[src/rtl/frame_update_sequencer_if.sv]
// Start/done handshake bundle between the frame update sequencer and its update engines.
interface frame_update_sequencer_if #(
  parameter int NUM_STAGES = 4
);
  // stage_start[i] is a one-cycle request. stage_done[i] may be a pulse or a held level.
  // It is looked at only while stage i is being waited on, from the cycle after its start.
  logic [NUM_STAGES-1:0] stage_start;
  logic [NUM_STAGES-1:0] stage_done;

  modport master (output stage_start, input stage_done);
  modport slave  (input stage_start, output stage_done);
endinterface

[src/rtl/frame_update_sequencer.sv]
// Chains the per-frame update engines inside vertical blanking.
// Each stage has a timeout, and the first visible pixel acts as a hard deadline.
module frame_update_sequencer #(
  parameter int   NUM_STAGES    = 4,
  parameter int   STAGE_TIMEOUT = 16384,
  parameter logic POLARITY_VS   = 1'b0
) (
  input  logic                     clk_vga,
  input  logic                     rst_n,
  input  logic                     enable,
  input  logic                     vga_vs,
  input  logic                     vga_blank_n,
  input  logic                     clear_status,
  frame_update_sequencer_if.master stg,
  output logic                     busy,
  output logic                     frame_tick,
  output logic                     abort,
  output logic                     overrun,
  output logic [NUM_STAGES-1:0]    timeout_err,
  output logic [15:0]              frame_cnt,
  output logic [7:0]               skipped_cnt,
  output logic [1:0]               dbg_state
);
  localparam int                IDX_W      = (NUM_STAGES > 1) ? $clog2(NUM_STAGES) : 1;
  localparam logic [IDX_W-1:0]  LAST_IDX   = IDX_W'(NUM_STAGES - 1);
  localparam logic [15:0]       TIMER_LOAD = 16'(STAGE_TIMEOUT);

  typedef enum logic [1:0] {
    S_IDLE  = 2'd0,
    S_START = 2'd1,
    S_WAIT  = 2'd2,
    S_DONE  = 2'd3
  } state_e;

  state_e                state_q, state_d;
  logic [IDX_W-1:0]      idx_q, idx_d;
  logic [15:0]           timer_q, timer_d;
  logic                  vs_prev_q, blank_prev_q;
  logic [NUM_STAGES-1:0] stage_start_q, stage_start_d;
  logic                  busy_q, busy_d;
  logic                  frame_tick_q, frame_tick_d;
  logic                  abort_q, abort_d;
  logic                  overrun_q, overrun_d;
  logic [NUM_STAGES-1:0] timeout_err_q, timeout_err_d;
  logic [15:0]           frame_cnt_q, frame_cnt_d;
  logic [7:0]            skipped_cnt_q, skipped_cnt_d;

  logic vs_act, trigger, deadline, done_sel;
  logic stage_ok, stage_to, kill;

  assign vs_act   = vga_vs ~^ POLARITY_VS;
  assign trigger  = vs_act & ~vs_prev_q;
  assign deadline = vga_blank_n & ~blank_prev_q;
  assign done_sel = stg.stage_done[idx_q];

  // Edge-detect history resets to 1 so a level already present at reset release is not an edge.
  always_ff @(posedge clk_vga or negedge rst_n) begin
    if (!rst_n) begin
      state_q       <= S_IDLE;
      idx_q         <= '0;
      timer_q       <= '0;
      vs_prev_q     <= 1'b1;
      blank_prev_q  <= 1'b1;
      stage_start_q <= '0;
      busy_q        <= 1'b0;
      frame_tick_q  <= 1'b0;
      abort_q       <= 1'b0;
      overrun_q     <= 1'b0;
      timeout_err_q <= '0;
      frame_cnt_q   <= '0;
      skipped_cnt_q <= '0;
    end else begin
      state_q       <= state_d;
      idx_q         <= idx_d;
      timer_q       <= timer_d;
      vs_prev_q     <= vs_act;
      blank_prev_q  <= vga_blank_n;
      stage_start_q <= stage_start_d;
      busy_q        <= busy_d;
      frame_tick_q  <= frame_tick_d;
      abort_q       <= abort_d;
      overrun_q     <= overrun_d;
      timeout_err_q <= timeout_err_d;
      frame_cnt_q   <= frame_cnt_d;
      skipped_cnt_q <= skipped_cnt_d;
    end
  end

  // The deadline outranks done and timeout. Done outranks a timeout landing in the same cycle.
  always_comb begin
    state_d  = state_q;
    idx_d    = idx_q;
    timer_d  = timer_q;
    stage_ok = 1'b0;
    stage_to = 1'b0;
    kill     = 1'b0;
    case (state_q)
      S_IDLE: begin
        if (trigger && enable) begin
          state_d = S_START;
          idx_d   = '0;
        end
      end
      S_START: begin
        if (deadline) begin
          kill    = 1'b1;
          state_d = S_IDLE;
        end else begin
          state_d = S_WAIT;
          timer_d = TIMER_LOAD;
        end
      end
      S_WAIT: begin
        if (deadline) begin
          kill    = 1'b1;
          state_d = S_IDLE;
        end else begin
          timer_d  = timer_q - 16'd1;
          stage_ok = done_sel;
          stage_to = ~done_sel & (timer_q == 16'd1);
          if (stage_ok || stage_to) begin
            if (idx_q == LAST_IDX) begin
              state_d = S_DONE;
            end else begin
              idx_d   = idx_q + 1'b1;
              state_d = S_START;
            end
          end
        end
      end
      S_DONE:  state_d = S_IDLE;
      default: state_d = S_IDLE;
    endcase
  end

  // Outputs are computed from the next state so that every output leaves a flop.
  always_comb begin
    stage_start_d = '0;
    if (state_d == S_START) stage_start_d[idx_d] = 1'b1;
    busy_d        = (state_d != S_IDLE);
    frame_tick_d  = (state_d == S_DONE);
    frame_cnt_d   = frame_tick_d ? frame_cnt_q + 16'd1 : frame_cnt_q;
    abort_d       = kill;
    overrun_d     = kill | (overrun_q & ~clear_status);
    timeout_err_d = clear_status ? '0 : timeout_err_q;
    if (stage_to) timeout_err_d[idx_q] = 1'b1;
    skipped_cnt_d = clear_status ? 8'd0 : skipped_cnt_q;
    if (trigger && (state_q != S_IDLE) && (skipped_cnt_d != 8'hFF)) begin
      skipped_cnt_d = skipped_cnt_d + 8'd1;
    end
  end

  assign stg.stage_start = stage_start_q;
  assign busy            = busy_q;
  assign frame_tick      = frame_tick_q;
  assign abort           = abort_q;
  assign overrun         = overrun_q;
  assign timeout_err     = timeout_err_q;
  assign frame_cnt       = frame_cnt_q;
  assign skipped_cnt     = skipped_cnt_q;
  assign dbg_state       = state_q;
endmodule
[src/flat_wrapper.sv]
// flat-port wrapper written by rule: the top's interface ports become plain ports
module frame_update_sequencer_flat 
#(
  parameter int   NUM_STAGES    = 4,
  parameter int   STAGE_TIMEOUT = 16384,
  parameter logic POLARITY_VS   = 1'b0
)
  (clk_vga, rst_n, enable, vga_vs, vga_blank_n, clear_status, busy, frame_tick, abort, overrun, timeout_err, frame_cnt, skipped_cnt, dbg_state, stg_stage_start, stg_stage_done);
  frame_update_sequencer_if #(.NUM_STAGES(NUM_STAGES)) stg_i ();
  input  logic clk_vga;
  input  logic rst_n;
  input  logic enable;
  input  logic vga_vs;
  input  logic vga_blank_n;
  input  logic clear_status;
  output logic busy;
  output logic frame_tick;
  output logic abort;
  output logic overrun;
  output logic [NUM_STAGES-1:0] timeout_err;
  output logic [15:0] frame_cnt;
  output logic [7:0] skipped_cnt;
  output logic [1:0] dbg_state;
  output wire logic [$bits(stg_i.stage_start)-1:0] stg_stage_start;
  input wire logic [$bits(stg_i.stage_done)-1:0] stg_stage_done;
  assign stg_stage_start = stg_i.stage_start;
  assign stg_i.stage_done = stg_stage_done;
  frame_update_sequencer #(.NUM_STAGES(NUM_STAGES), .STAGE_TIMEOUT(STAGE_TIMEOUT), .POLARITY_VS(POLARITY_VS)) u_core (.clk_vga(clk_vga), .rst_n(rst_n), .enable(enable), .vga_vs(vga_vs), .vga_blank_n(vga_blank_n), .clear_status(clear_status), .stg(stg_i), .busy(busy), .frame_tick(frame_tick), .abort(abort), .overrun(overrun), .timeout_err(timeout_err), .frame_cnt(frame_cnt), .skipped_cnt(skipped_cnt), .dbg_state(dbg_state));
endmodule
[config.mk]
export PLATFORM = asap7
export DESIGN_NAME = frame_update_sequencer_flat
export DESIGN_NICKNAME = d
export VERILOG_FILES = /design/src/rtl/frame_update_sequencer_if.sv /design/src/rtl/frame_update_sequencer.sv /design/src/flat_wrapper.sv
export SDC_FILE = /design/constraint.sdc
export NUM_CORES = 1
export LEC_CHECK = 0
export ABC_AREA = 1
export ABC_CLOCK_PERIOD_IN_PS = 255
export BUFFER_PORTS_ARGS = -buffer_cell BUFx2_ASAP7_75t_R
export CORE_UTILIZATION = 59
export CORNER = BC
export CTS_BUF_LIST = BUFx4_ASAP7_75t_R BUFx8_ASAP7_75t_R BUFx16f_ASAP7_75t_R
export DETAILED_ROUTE_END_ITERATION = 16
export HOLD_SLACK_MARGIN = 6.0
export PLACE_DENSITY = 0.81
export SYNTH_ARGS = -nofsm -noshare
export SYNTH_HDL_FRONTEND = slang
export SYNTH_SLANG_ARGS = --single-unit
[constraint.sdc]
# times in ps, capacitances in fF
create_clock -name clk_vga -period 255 [get_ports clk_vga]
set_clock_uncertainty 5 [all_clocks]
set_input_delay 12.75 -clock clk_vga [delete_from_list [all_inputs] [get_ports clk_vga]]
set_output_delay 12.75 -clock clk_vga [all_outputs]
set_load 3 [all_outputs]
==> Word-level counts from Yosys, hierarchy flattened <==
Index checks and enable logic that the tools add are counted.
{ "word_totals": {"word_cells": 83, "inputBits": 10, "regBits": 58, "out_inout_bits": 38} }
{ "classes": {"reduce_logical": 12, "bitwise": 11, "mux": 29, "eq_ne": 10, "order_cmp": 4, "n_addsub": 4} }
{ "op_table": {"columns": ["op", "n"], "rows": [
  ["two-way mux 16 bit", 2],
  ["case mux 16 bit (2 select lines)", 1],
  ["two-way mux 2 bit", 9],
  ["adder 16 x 1 -> 16 bit, second input constant", 1],
  ["== test 16 x 1 -> 1 bit, second input constant", 1],
  ["two-way mux 8 bit", 2],
  ["subtractor 16 x 1 -> 16 bit, second input constant", 1],
  ["two-way mux 4 bit", 3],
  ["adder 8 x 1 -> 8 bit, second input constant", 1],
  ["== test 2 bit, second input constant", 4],
  ["inequality test 8 bit, second input constant", 1],
  ["case mux 2 bit (4 select lines)", 1],
  ["two-way mux 1 bit", 7],
  ["< comparator 2 x 3 -> 1 bit, second input constant", 2],
  ["nonzero test 2 bit", 3],
  ["logical AND 1 bit", 5],
  ["NOT 1 bit", 5],
  ["bitwise AND 1 bit", 4],
  ["demux 1 bit (select 2 bit)", 2],
  ["== test 2 x 1 -> 1 bit, second input constant", 2],
  [">= comparator 2 x 1 -> 1 bit, second input constant", 2],
  ["inequality test 2 bit, second input constant", 2],
  ["bitwise OR 4 bit", 1],
  ["case mux 2 bit (2 select lines)", 1],
  ["7 further kinds", 7]
]} }

==> Depth between registers and ports, before layout <==
Gate-level depths: netlist of run 1.
{ "depth": {"depth_word": 13, "depth_mapped": 11, "mapped_depth_nobuf": 10} }

==> Worst setup path before layout of run 1 <==
No wires, ideal clock.
{ "synth_timing": {"path_kind": "register to register", "start": "reg u_core.idx_q[0]", "end": "reg u_core.frame_cnt_q[10], in the netlist u_core.frame_cnt[10]", "stages_incl_launch_ff": 12, "n_path_buf": 2, "arrival_ps": 197.1, "synth_period_minus_slack_ps": 217.1, "setup_time_ps": 15.0, "setup_slack_ps": 37.9, "required_ps": 235.0, "path_cell_list": "DFFASRHQNx1 BUFx6f INVx4 NAND2x1 AOI21x1 NOR2x2 INVx2 NOR2x1 OAI21x1 BUFx2 OAI21x1 OAI21x1"} }
{ "synth_via": {"elab_chain_len": 9, "word_cells_on_any_way": 11, "cone_classes": "eq/ne (2); mux (6); bitwise (2); reduce/logical (1)"} }
{ "synth_rtl": {"columns": ["element", "line", "source"], "rows": [
  ["start: declaration", "frame_update_sequencer.sv:36", "logic [IDX_W-1:0] idx_q, idx_d;"],
  ["start signal: assignment", "frame_update_sequencer.sv:74", "idx_q <= idx_d;"],
  ["binary-select mux 1 bit (select 2 bit)", "frame_update_sequencer.sv:54", "assign done_sel = stg.stage_done[idx_q];"],
  ["two-way mux 1 bit (not written as such)", "frame_update_sequencer.sv:54", null],
  ["NOT 1 bit", "frame_update_sequencer.sv:120", "stage_to = ~done_sel & (timer_q == 16'd1);"],
  ["bitwise AND 1 bit", "frame_update_sequencer.sv:120", null],
  ["logical OR 1 bit", "frame_update_sequencer.sv:121", "if (stage_ok || stage_to) begin"],
  ["two-way mux 2 bit (*)", "frame_update_sequencer.sv:121", null],
  ["two-way mux 2 bit (*)", "frame_update_sequencer.sv:114", "if (deadline) begin"],
  ["case mux 2 bit (4 select lines) (*)", "frame_update_sequencer.sv:97", "case (state_q)"],
  ["== test 2 bit (*)", "frame_update_sequencer.sv:141", "frame_tick_d = (state_d == S_DONE);"],
  ["end signal: assignment", "frame_update_sequencer.sv:84", "frame_cnt_q <= frame_cnt_d;"],
  ["end: declaration", "frame_update_sequencer.sv:45", "logic [15:0] frame_cnt_q, frame_cnt_d;"]
]} }
Every way passes the cells marked *; elsewhere a longest branch is shown, timed or not. The select of a mux whose other input is x is not followed.
A chain may end at the register's enable or synchronous reset.

==> Final worst setup path of run 1 <==
{ "layout_timing": {"start": "reg u_core.idx_q[0]", "end": "reg u_core.frame_cnt_q[11], in the netlist u_core.frame_cnt[11]"} }
{ "layout_via": {"elab_chain_len": 9, "word_cells_on_any_way": 11, "cone_classes": "eq/ne (2); mux (6); bitwise (2); reduce/logical (1)"} }
{ "layout_rtl": {"columns": ["element", "line", "source"], "rows": [
  ["binary-select mux 1 bit (select 2 bit) (*)", "frame_update_sequencer.sv:54", null],
  ["two-way mux 1 bit (not written as such) (*)", "frame_update_sequencer.sv:54", null],
  ["NOT 1 bit", "frame_update_sequencer.sv:120", null],
  ["bitwise AND 1 bit", "frame_update_sequencer.sv:120", null],
  ["logical OR 1 bit (*)", "frame_update_sequencer.sv:121", null],
  ["two-way mux 2 bit (*)", "frame_update_sequencer.sv:121", null],
  ["two-way mux 2 bit (*)", "frame_update_sequencer.sv:114", null],
  ["case mux 2 bit (4 select lines) (*)", "frame_update_sequencer.sv:97", null],
  ["via u_core.state_d[0]", "frame_update_sequencer.sv:35", "state_e state_q, state_d;"],
  ["== test 2 bit (*)", "frame_update_sequencer.sv:141", null]
]} }
The timed path passes the listed nets; every way through them passes the cells marked *. The select of a mux whose other input is x is not followed.

==> reports/metrics.csv, run 1 <==
stage,metric,value,unit
detailed_routing,wl_m2,297,µm
sta,relSlewSlack,79.7,%
sta,rsz0062_at_grt,false,
yosys,yosysMostFrequentCell,INVx1,
grt,grt_overflow,0,
power_and_ir_drop,fin_total_pwr,1.23,mW
yosys,syn_area,50.1,µm²
detailed_routing,drt_iter0_markers,58,
yosys,synth_area_leaders,"DFFASRHQNx1 44%, OAI21x1 8.8%, XOR2x2 7.0%",
detailed_routing,m3_length,416,µm
cells_and_area,final_nets,496,
yosys,synth_area_leader_cell,DFFASRHQNx1,
place,port-buffer-count,47,
grt,grt_pass1_vias,3198,
worst_hold_path,hold_class,input pin to flop,
grt,grt_pass1_wl,1410,µm
cells_and_area,fin_cells,556,
place,dpl-instance-area,57.8,µm²
yosys,synth-seq-cells,58,
detailed_routing,drt_pre_antenna_iters,2,
detailed_routing,wire_per_inst,1.49,µm
sta,post-route-min-period,246,ps
detailed_routing,dr.max_layer_used,M5,
worst_setup_path,cpMaxStageDelayCell,DFFASRHQNx1,
clocking,cts_buffer_depth,2,
run,maxCapViolations,0,
cells_and_area,antenna_cells,0,
yosys,synth_cell_types,32,
yosys,yosysWarningCount,1,
worst_setup_path,startpoint_type,flop,
clocking,cts_buffers,9,
yosys,synth_commonest_cells,"61 x INVx1, 58 x DFFASRHQNx1, 39 x NOR2x1",
grt,grt_max_degree,40,
cells_and_area,nFillCells,452,
clocking,cts_tree,built,
clocking,cts_setup_buffers,0,
sta,finalSetupViolations,0,
worst_setup_path,cp-end-kind,flop,
place,post-place-ws,14.5,ps
die,io_pins,48,
power_and_ir_drop,ir_drop,6.74,mV
worst_setup_path,crit_required,280,ps
detailed_routing,postRouteAntennaNets,0,
power_and_ir_drop,pwr_density_cell,20300,mW/mm²
sta,final-max-slew-violation-count,0,
die,fp.dieH,11.2,µm
die,die_w,11.2,µm
cells_and_area,multi_input_area,24.1,µm²
sta,tns,0,ps
detailed_routing,drt-vias-per-instance,5.97,
power_and_ir_drop,leakagePower,30.3,nW
cells_and_area,final_cell_area,60.6,µm²
place,dp.cells,524,
cells_and_area,drive_gt1_share,28.6,%
detailed_routing,via_count,3322,
worst_setup_path,worstPathArrival,271,ps
clocking,clock_latency,45,ps
yosys,synthSimpleGateAreaFrac,21.9,%
sta,fmax,4060,MHz
sta,period_share,96.5,%
place,gp_congestion,0.552,
sta,worst-slew-pin-transition,64.8,ps
yosys,synthAdderAreaFrac,0,%
die,num_rows,33,
yosys,avgSynthCellArea,0.141,µm²
yosys,synth-xor-area-share,8.03,%
yosys,synthFlopType,DFFASRHQNx1,
sta,final.setup.worst_slack,8.98,ps
yosys,synthCells,355,
worst_setup_path,crit_family,simple AND/OR/NAND/NOR gates,
worst_setup_path,path_max_fanout,9,
worst_setup_path,cpPeakStageDelay,65,ps
place,dpl.hpwl,635,µm
cells_and_area,area_delta_synth_final,20.9,%
clocking,htree_levels,3,
worst_setup_path,path_buf_inv,3,
die,initial_core_util,61.3,%
worst_setup_path,crit_type,flop to flop,
grt,track_usage,8.56,%
yosys,ys_async_sr_fraction,100,%
clocking,path_clk_slew,15,ps
clocking,clock-sinks,58,
detailed_routing,drt_drc_violations_left,0,
die,core_area,81.8,µm²
yosys,synth-seq-area-share,43.8,%
clocking,cts_root_buffer,BUFx4,
sta,hold_violations,0,
detailed_routing,wirelength,828,µm
yosys,synth_top_area_share,43.8,%
yosys,synth_comb_area_leader,simple AND/OR/NAND/NOR gates,
worst_setup_path,cp_cell_sequence,INVx4 -> NAND2x1 -> AOI21x1 -> NOR2x2 -> INVx2 -> OAI21x1 -> NAND2x2 -> NAND2x2 -> BUFx6f -> OAI21x1,
cells_and_area,regArea,22.0,µm²
detailed_routing,wl_m4,83,µm
die,die-area,126,µm²
run_status,status,completed,
yosys,synth_compound_area_share,18.1,%
## worst reg2reg max path: stages (launching register included)
cell and delay, ps:
DFFASRHQNx1 65, INVx4 16, NAND2x1 9, AOI21x1 13, NOR2x2 17, INVx2 11, OAI21x1 16, NAND2x2 18
NAND2x2 22, BUFx6f 26, OAI21x1 14
## state kept, by name, indices dropped and copies added, names as in the netlist
signal	count
u_core.frame_cnt	16
u_core.abort	1
u_core.timeout_err	4
u_core.busy	1
u_core.vs_prev_q	1
u_core.frame_tick	1
u_core.idx_q	2
u_core.overrun	1
u_core.blank_prev_q	1
u_core.skipped_cnt	8
u_core.dbg_state	2
u_core.stg.stage_start	4
u_core.timer_q	16
## cells in the final DEF (no fill, tap or decap), drive strengths merged
cell type,count
AOI21,12
AND3,12
NAND3,3
TIEHI,58
OA21,3
OR4,2
AO21,16
XOR2,23
AOI211,1
NAND2,40
INV,70
BUF,83
XNOR2,2
NOR2,45
OA211,1
OAI22,4
AND4,2
AND2,11
DFFASRHQN,58
OAI21,38
AO22,5
OR5,1
## through the flow
stage / util (%) / hold slack [ps]
global route: 74.1 / 11.4
CTS: 74.1 / 9.82
finish: 74.1 / 10.6
detailed placement: 70.7 / 10.6
floorplan: - / -18.0
global placement: 70.7 / 10.5
## area by class of cell
type,instances,share of cell area (%)
clock buffers,12,2.26
inverters,67,5.12
multi-input cells,221,39.7
tie cells,58,4.18
well taps,66,3.17
clock inverters,3,0.289
flip-flops and latches,58,36.3
repair buffers,71,8.99
## final timing paths
| kind | from | endpoint | slack [ps] | cells after the start |
|---|---|---|---|---|
| setup / recovery | u_core.idx_q[0] | u_core.frame_cnt[11] | 9 | 10 |
| setup reg to reg | u_core.idx_q[0] | u_core.frame_cnt[11] | 9 | 10 |
| hold / removal | stg_stage_done[1] | u_core.dbg_state[1] | 11 | 6 |
| max in group asynchronous | rst_n | u_core.vs_prev_q | 188 | 5 |
| hold reg to reg | u_core.timer_q[13] | u_core.timer_q[13] | 40 | 1 |
| min in group asynchronous | rst_n | u_core.frame_cnt[6] | 11 | 5 |
## routing by layer
metal | vias to the layer above | global-route usage [%]
M1 | 1310 | -
M5 | 0 | 2.95
M6 | 0 | 0
M2 | 1810 | 19.4
M3 | 168 | 17.0
M7 | - | 0
M4 | 34 | 2.68
## report_power, final
part / switching, mW / total (mW) / leakage (nW) / internal (mW)
clock network: 0.120 / 0.252 / 1.16 / 0.132
registers: 0.0682 / 0.387 / 6.00 / 0.319
logic: 0.363 / 0.589 / 23.2 / 0.227
total: 0.551 / 1.23 / 30.3 / 0.677
## cells by family after synthesis
| kind of cell | Yosys count |
|---|---|
| other cells | 1 |
| xor+xnor | 25 |
| compound gates | 80 |
| buf+inv | 75 |
| flops | 58 |
| simple gates | 116 |
## what timing repair did
action | CTS | global route
setup endpoints to repair | 0 | 0
resized for setup | 0 | 0
endpoints found under the hold margin | 32 | 0
hold buffers | 17 | 0
No activity file was read; power rests on OpenSTA's default activity.
==> inputs of run 2 (changes only) <==
--- a/config.mk
+++ b/config.mk
@@ -12,8 +12,10 @@
 export CORNER = BC
 export CTS_BUF_LIST = BUFx4_ASAP7_75t_R BUFx8_ASAP7_75t_R BUFx16f_ASAP7_75t_R
 export DETAILED_ROUTE_END_ITERATION = 16
+export GPL_TIMING_DRIVEN = 0
 export HOLD_SLACK_MARGIN = 6.0
 export PLACE_DENSITY = 0.81
+export SLEW_MARGIN = 10
 export SYNTH_ARGS = -nofsm -noshare
 export SYNTH_HDL_FRONTEND = slang
 export SYNTH_SLANG_ARGS = --single-unit
==> run 2 against run 1 <==
Sequential share of layout area down 0.061 points. Fmax up 2.1%. Hold slack worse by 4.6 ps. Clock power up 17%. Worst setup slack better by 5.0 ps. Critical path type unchanged. Sequential power about the same. Global-route usage down 0.11 points. Flip-flop and latch count unchanged. Clock-buffer cell count up 2. Combinational power about the same. First-iteration DRC count up 41%. Cell count down 0.72%.
==> reports/metrics.csv, run 2 (synthesis gave the netlist of run 1 again) <==
stage,metric,value,unit
run_status,status,completed,
sta,relSlewSlack,39.3,%
detailed_routing,postRouteAntennaNets,0,
clocking,cts_root_buffer,BUFx4,
die,initial_core_util,61.3,%
clocking,cts_buffer_depth,2,
cells_and_area,area_delta_synth_final,21.1,%
sta,hold_violations,0,
worst_setup_path,startpoint_type,flop,
sta,worst-slew-pin-transition,194,ps
worst_setup_path,cp_common_cell,OAI21x1,
place,dpl.hpwl,616,µm
clocking,clock_latency,45,ps
worst_setup_path,crit_type,flop to flop,
die,fp.dieH,11.2,µm
die,die_w,11.2,µm
worst_setup_path,worstPathArrival,267,ps
worst_setup_path,cp_cell_sequence,INVx1 -> AOI21x1 -> NOR2x2 -> INVx2 -> NOR2x1 -> OAI21x1 -> BUFx2 -> OAI21x1 -> OAI21x1,
clocking,clock-sinks,58,
place,gp_congestion,0.531,
cells_and_area,final_common_cell,BUFx2,
worst_setup_path,crit_required,281,ps
clocking,cts_setup_buffers,0,
run,maxCapViolations,0,
clocking,cts_tree,built,
grt,grt_overflow,0,
detailed_routing,wl_m2,310,µm
sta,finalSetupViolations,0,
power_and_ir_drop,ir_drop,5.98,mV
detailed_routing,m3_length,404,µm
detailed_routing,drt_drc_violations_left,0,
detailed_routing,via_count,3315,
worst_setup_path,cpMaxStageDelayCell,DFFASRHQNx1,
sta,rsz0062_at_grt,false,
detailed_routing,wire_per_inst,1.47,µm
die,die-area,126,µm²
sta,whs,5.98,ps
detailed_routing,drt_iter0_markers,82,
clocking,cts_resized,0,
grt,grt_pass1_wl,1380,µm
cells_and_area,layout_common_cells,"63 x BUFx2, 61 x INVx1, 58 x DFFASRHQNx1, 58 x TIEHIx1, 39 x NOR2x1",
power_and_ir_drop,pwr_density_cell,20900,mW/mm²
grt,grt_pass1_vias,3161,
clocking,path_clk_slew,15,ps
clocking,cts-hold-fix-buffers,13,
cells_and_area,drive_gt1_share,28.0,%
detailed_routing,wl_m4,67,µm
sta,fmax,4150,MHz
die,io_pins,48,
detailed_routing,drt_pre_antenna_iters,4,
place,port-buffer-count,46,
clocking,cts_buffers,9,
sta,tns,0,ps
worst_setup_path,cp-end-kind,flop,
cells_and_area,antenna_cells,0,
die,num_rows,33,
sta,post-route-min-period,241,ps
detailed_routing,dr.max_layer_used,M5,
cells_and_area,final_nets,492,
sta,final-max-slew-violation-count,0,
grt,track_usage,8.45,%
sta,period_share,94.5,%
grt,grt_max_degree,59,
detailed_routing,wirelength,813,µm
worst_hold_path,hold_class,input pin to asynchronous set/reset pin,
worst_setup_path,path_max_fanout,10,
power_and_ir_drop,leakagePower,30.8,nW
clocking,htree_levels,3,
die,core_area,81.8,µm²
worst_setup_path,cpPeakStageDelay,57,ps
detailed_routing,drt-vias-per-instance,6.01,
run 2: area by class of cell:
type                       count  area, µm²
inverter                      67       3.11
buffer                         8      0.933
clock buffer                  14       1.79
multi-input combinational    221       24.1
sequential                    58       22.0
fill                         448       21.1
tie                           58       2.54
tap                           66       1.92
timing repair buffer          59       4.30
clock inverter                 1     0.0729
run 2: metal layers:
metal  vias to the layer above  global-route usage [%]
M4                          34                    2.29
M6                           0                       0
M5                           0                    3.08
M3                         151                    17.0
M2                        1827                    19.0
M1                        1303                       -
M7                           -                       0
run 2: worst max-delay path, delay by kind of cell (launching register included):
kind,cells,cell delay (ps)
AOI/OAI and AO/OA,4,66
DFF,1,57
buffers and inverters,3,68
and+or+nand+nor,2,24
run 2: final timing paths:
check	depth (start not counted)	start	endpoint	slack, ps
setup / recovery	9	u_core.idx_q[1]	u_core.frame_cnt[13]	14
hold / removal	2	rst_n	u_core.frame_cnt[6]	6
setup reg to reg	9	u_core.idx_q[1]	u_core.frame_cnt[13]	14
hold reg to reg	1	u_core.timer_q[13]	u_core.timer_q[13]	40
max in group asynchronous	2	rst_n	u_core.vs_prev_q	160
min in group clk_vga	5	enable	u_core.dbg_state[0]	7
run 2: through the flow:
step / instance area (µm²) / setup WS, ps / cells / utilization [%] / total power [mW]
3_5_place_dp: 57.9 / 20.1 / 524 / 70.8 / 0.973
4_1_cts: 60.7 / 17.3 / 552 / 74.2 / 1.27
2_1_floorplan: 52.6 / 37.9 / 412 / - / 0.894
6_report: 60.7 / 14.0 / 552 / 74.2 / 1.27
5_1_grt: 60.7 / 6.58 / 552 / 74.2 / 1.31
3_3_place_gp: 57.9 / 21.1 / 524 / 70.8 / 0.963
run 2: power by group:
group,internal (mW),switching [mW]
logic,0.224,0.362
registers,0.319,0.0671
clock network,0.173,0.121
==> inputs of run 3 (changes only) <==
--- a/config.mk
+++ b/config.mk
@@ -5,16 +5,15 @@
 export SDC_FILE = /design/constraint.sdc
 export NUM_CORES = 1
 export LEC_CHECK = 0
-export ABC_AREA = 1
 export ABC_CLOCK_PERIOD_IN_PS = 255
 export BUFFER_PORTS_ARGS = -buffer_cell BUFx2_ASAP7_75t_R
-export CORE_UTILIZATION = 59
+export CORE_UTILIZATION = 57
 export CORNER = BC
 export CTS_BUF_LIST = BUFx4_ASAP7_75t_R BUFx8_ASAP7_75t_R BUFx16f_ASAP7_75t_R
 export DETAILED_ROUTE_END_ITERATION = 16
 export GPL_TIMING_DRIVEN = 0
 export HOLD_SLACK_MARGIN = 6.0
-export PLACE_DENSITY = 0.81
+export PLACE_DENSITY = 0.8
 export SLEW_MARGIN = 10
 export SYNTH_ARGS = -nofsm -noshare
 export SYNTH_HDL_FRONTEND = slang
==> run 3 against run 2 <==
Combinational power fell by 24%. Die area is 10% lower. Synthesized cell count down 22%. Global-route usage rose by 0.28 points. Largest power group unchanged. Worst setup slack got worse by 8.8 ps. Critical path depth down 2.
==> reports/metrics.csv, run 3 <==
stage,metric,value,unit
grt,track_usage,8.74,%
clocking,htree_levels,3,
cells_and_area,area_delta_synth_final,24.1,%
power_and_ir_drop,ir_drop,4.98,mV
grt,grt_max_degree,59,
power_and_ir_drop,p_sw,421,µW
worst_setup_path,cp-end-kind,flop,
detailed_routing,wirelength,760,µm
clocking,cts_resized,0,
yosys,synthFlopType,DFFASRHQNx1,
die,core_area,71.9,µm²
detailed_routing,drt_iter0_markers,101,
run,maxCapViolations,0,
worst_setup_path,startpoint_type,flop,
sta,rsz0062_at_grt,false,
worst_hold_path,hold_class,input pin to asynchronous set/reset pin,
clocking,clock_latency,44,ps
clocking,path_clk_slew,14,ps
detailed_routing,drt_drc_violations_left,0,
cells_and_area,nFillCells,367,
cells_and_area,final_common_cell,BUFx2,
yosys,avgSynthCellArea,0.153,µm²
yosys,synth_area_leader_cell,DFFASRHQNx1,
clocking,cts_root_buffer,BUFx4,
yosys,synth_cell_types,32,
place,port-buffer-count,46,
die,io_pins,48,
die,num_rows,31,
worst_setup_path,worstPathArrival,275,ps
power_and_ir_drop,leakagePower,25.9,nW
sta,post-route-min-period,250,ps
clocking,cts_tree,built,
clocking,clock-sinks,58,
yosys,synth-seq-cells,58,
cells_and_area,final_nets,417,
yosys,synth_top_area_share,51.6,%
clocking,cts_buffers,9,
sta,worst-slew-pin-transition,202,ps
detailed_routing,postRouteAntennaNets,0,
yosys,syn_area,42.6,µm²
cells_and_area,drive_gt1_share,32.3,%
sta,fmax,4000,MHz
clocking,cts_buffer_depth,2,
yosys,synth_area_leaders,"DFFASRHQNx1 52%, XNOR2x2 5.3%, INVx1 5.1%",
place,gp_congestion,0.544,
yosys,yosysMostFrequentCell,DFFASRHQNx1,
worst_setup_path,crit_required,280,ps
yosys,synthCells,278,
detailed_routing,wl_m4,74,µm
sta,hold_violations,0,
die,die-area,113,µm²
grt,grt_pass1_wl,1260,µm
grt,grt_overflow,0,
sta,tns,0,ps
die,die_w,10.6,µm
sta,final-max-slew-violation-count,0,
cells_and_area,layout_common_cells,"63 x BUFx2, 58 x DFFASRHQNx1, 58 x TIEHIx1",
sta,relSlewSlack,36.9,%
sta,finalSetupViolations,0,
worst_setup_path,path_max_fanout,10,
detailed_routing,drt-vias-per-instance,6.21,
sta,period_share,98.0,%
yosys,ys_async_sr_fraction,100,%
detailed_routing,wire_per_inst,1.61,µm
power_and_ir_drop,pwr_density_cell,20600,mW/mm²
cells_and_area,final_core_util,73.5,%
yosys,synth_commonest_cells,"58 x DFFASRHQNx1, 50 x INVx1, 18 x AND2x2, 18 x AO21x1, 17 x AND3x1",
yosys,synth-seq-area-share,51.6,%
detailed_routing,drt_pre_antenna_iters,2,
power_and_ir_drop,switching_share,38.7,%
die,fp.dieH,10.6,µm
detailed_routing,wl_m2,266,µm
power_and_ir_drop,p_clk_share,22.8,%
yosys,yosysWarningCount,1,
power_and_ir_drop,combPwrFrac,41.1,%
detailed_routing,via_count,2924,
die,initial_core_util,59.3,%
grt,grt_pass1_vias,2824,
place,dpl.hpwl,546,µm
power_and_ir_drop,intPower,666,µW
power_and_ir_drop,sequentialPowerShare,36.0,%
power_and_ir_drop,fin_total_pwr,1.09,mW
detailed_routing,m3_length,388,µm
run_status,status,completed,
cells_and_area,antenna_cells,0,
worst_setup_path,crit_type,flop to flop,
==> run 3: final timing paths <==
check                                     start                   endpoint  slack, ps  depth (start not counted)
max                          u_core.timer_q[12]        u_core.frame_cnt[2]          5                          7
min                                       rst_n       u_core.frame_cnt[10]          5                          2
max reg2reg                  u_core.timer_q[12]        u_core.frame_cnt[2]          5                          7
min reg2reg                u_core.frame_cnt[15]       u_core.frame_cnt[15]         35                          1
max in group asynchronous                 rst_n        u_core.blank_prev_q        155                          2
min in group clk_vga                     enable  u_core.stg.stage_start[0]          8                          4
==> run 3: stage by stage <==
stage | instances | hold slack [ps] | worst slack, ps | cell area (µm²)
after global placement | 443 | 11.5 | 4.84 | 50.3
after floorplan | 335 | -18.0 | 16.9 | 45.1
after CTS | 469 | 6.70 | 0.433 | 52.7
final | 471 | 4.97 | 5.14 | 52.9
after global routing | 471 | 7.55 | 0.0616 | 52.9
after detailed placement | 443 | 11.5 | 4.22 | 50.3
==> run 3: cells by family (layout without fill, tap and decap cells) <==
| group | Yosys count | in the layout | share of synthesized area (%) |
|---|---|---|---|
| AOI/OAI and AO/OA | 46 | 46 | 12.0 |
| xor gates and xnor gates | 26 | 26 | 10.1 |
| buffers and inverters | 57 | 131 | 6.50 |
| DFF | 58 | 58 | 51.6 |
| other | 1 | 58 | 0.103 |
| and+or+nand+nor | 90 | 90 | 19.7 |
==> run 3: timing repair <==
item / CTS / global route
endpoints found under the setup margin: 0 / 2
setup buffers: 0 / 2
endpoints found under the hold margin: 17 / 0
hold buffers: 13 / 0
==> run 3: cell type report <==
cell class | instances | area, µm² | area share (%)
plain buffers | 6 | 0.525 | 0.993
clock buffers | 13 | 1.47 | 2.79
inverters | 51 | 2.25 | 4.25
multi-input cells | 162 | 17.8 | 33.7
flip-flops and latches | 58 | 22.0 | 41.6
well taps | 62 | 1.81 | 3.42
tie cells | 58 | 2.54 | 4.80
repair buffers | 61 | 4.48 | 8.47
==> run 3: power groups by stage <==
stage	logic [mW]	registers, mW	clock network (mW)
after global placement	0.427	0.398	0
after global routing	0.466	0.397	0.261
final	0.447	0.392	0.248
after floorplan	0.366	0.390	0
after CTS	0.437	0.393	0.251
after detailed placement	0.431	0.399	0
==> run 3: worst max-delay path: stages (launching register included) <==
cell and delay (ps):
DFFASRHQNx1 57, AND4x1 27, AND5x1 33, AO22x2 25
AO21x2 24, BUFx3 24, OR4x1 19, XNOR2x1 16
==> run 3: routing by layer <==
metal  track usage [%]  share of wire (%)  vias up
M7                   0                  0        -
M6                   0                  0        0
M5                3.41                4.1        0
M4                3.03                9.7       36
M3                18.1                 51      171
M2                18.3                 35     1614
M1                   -                  -     1103
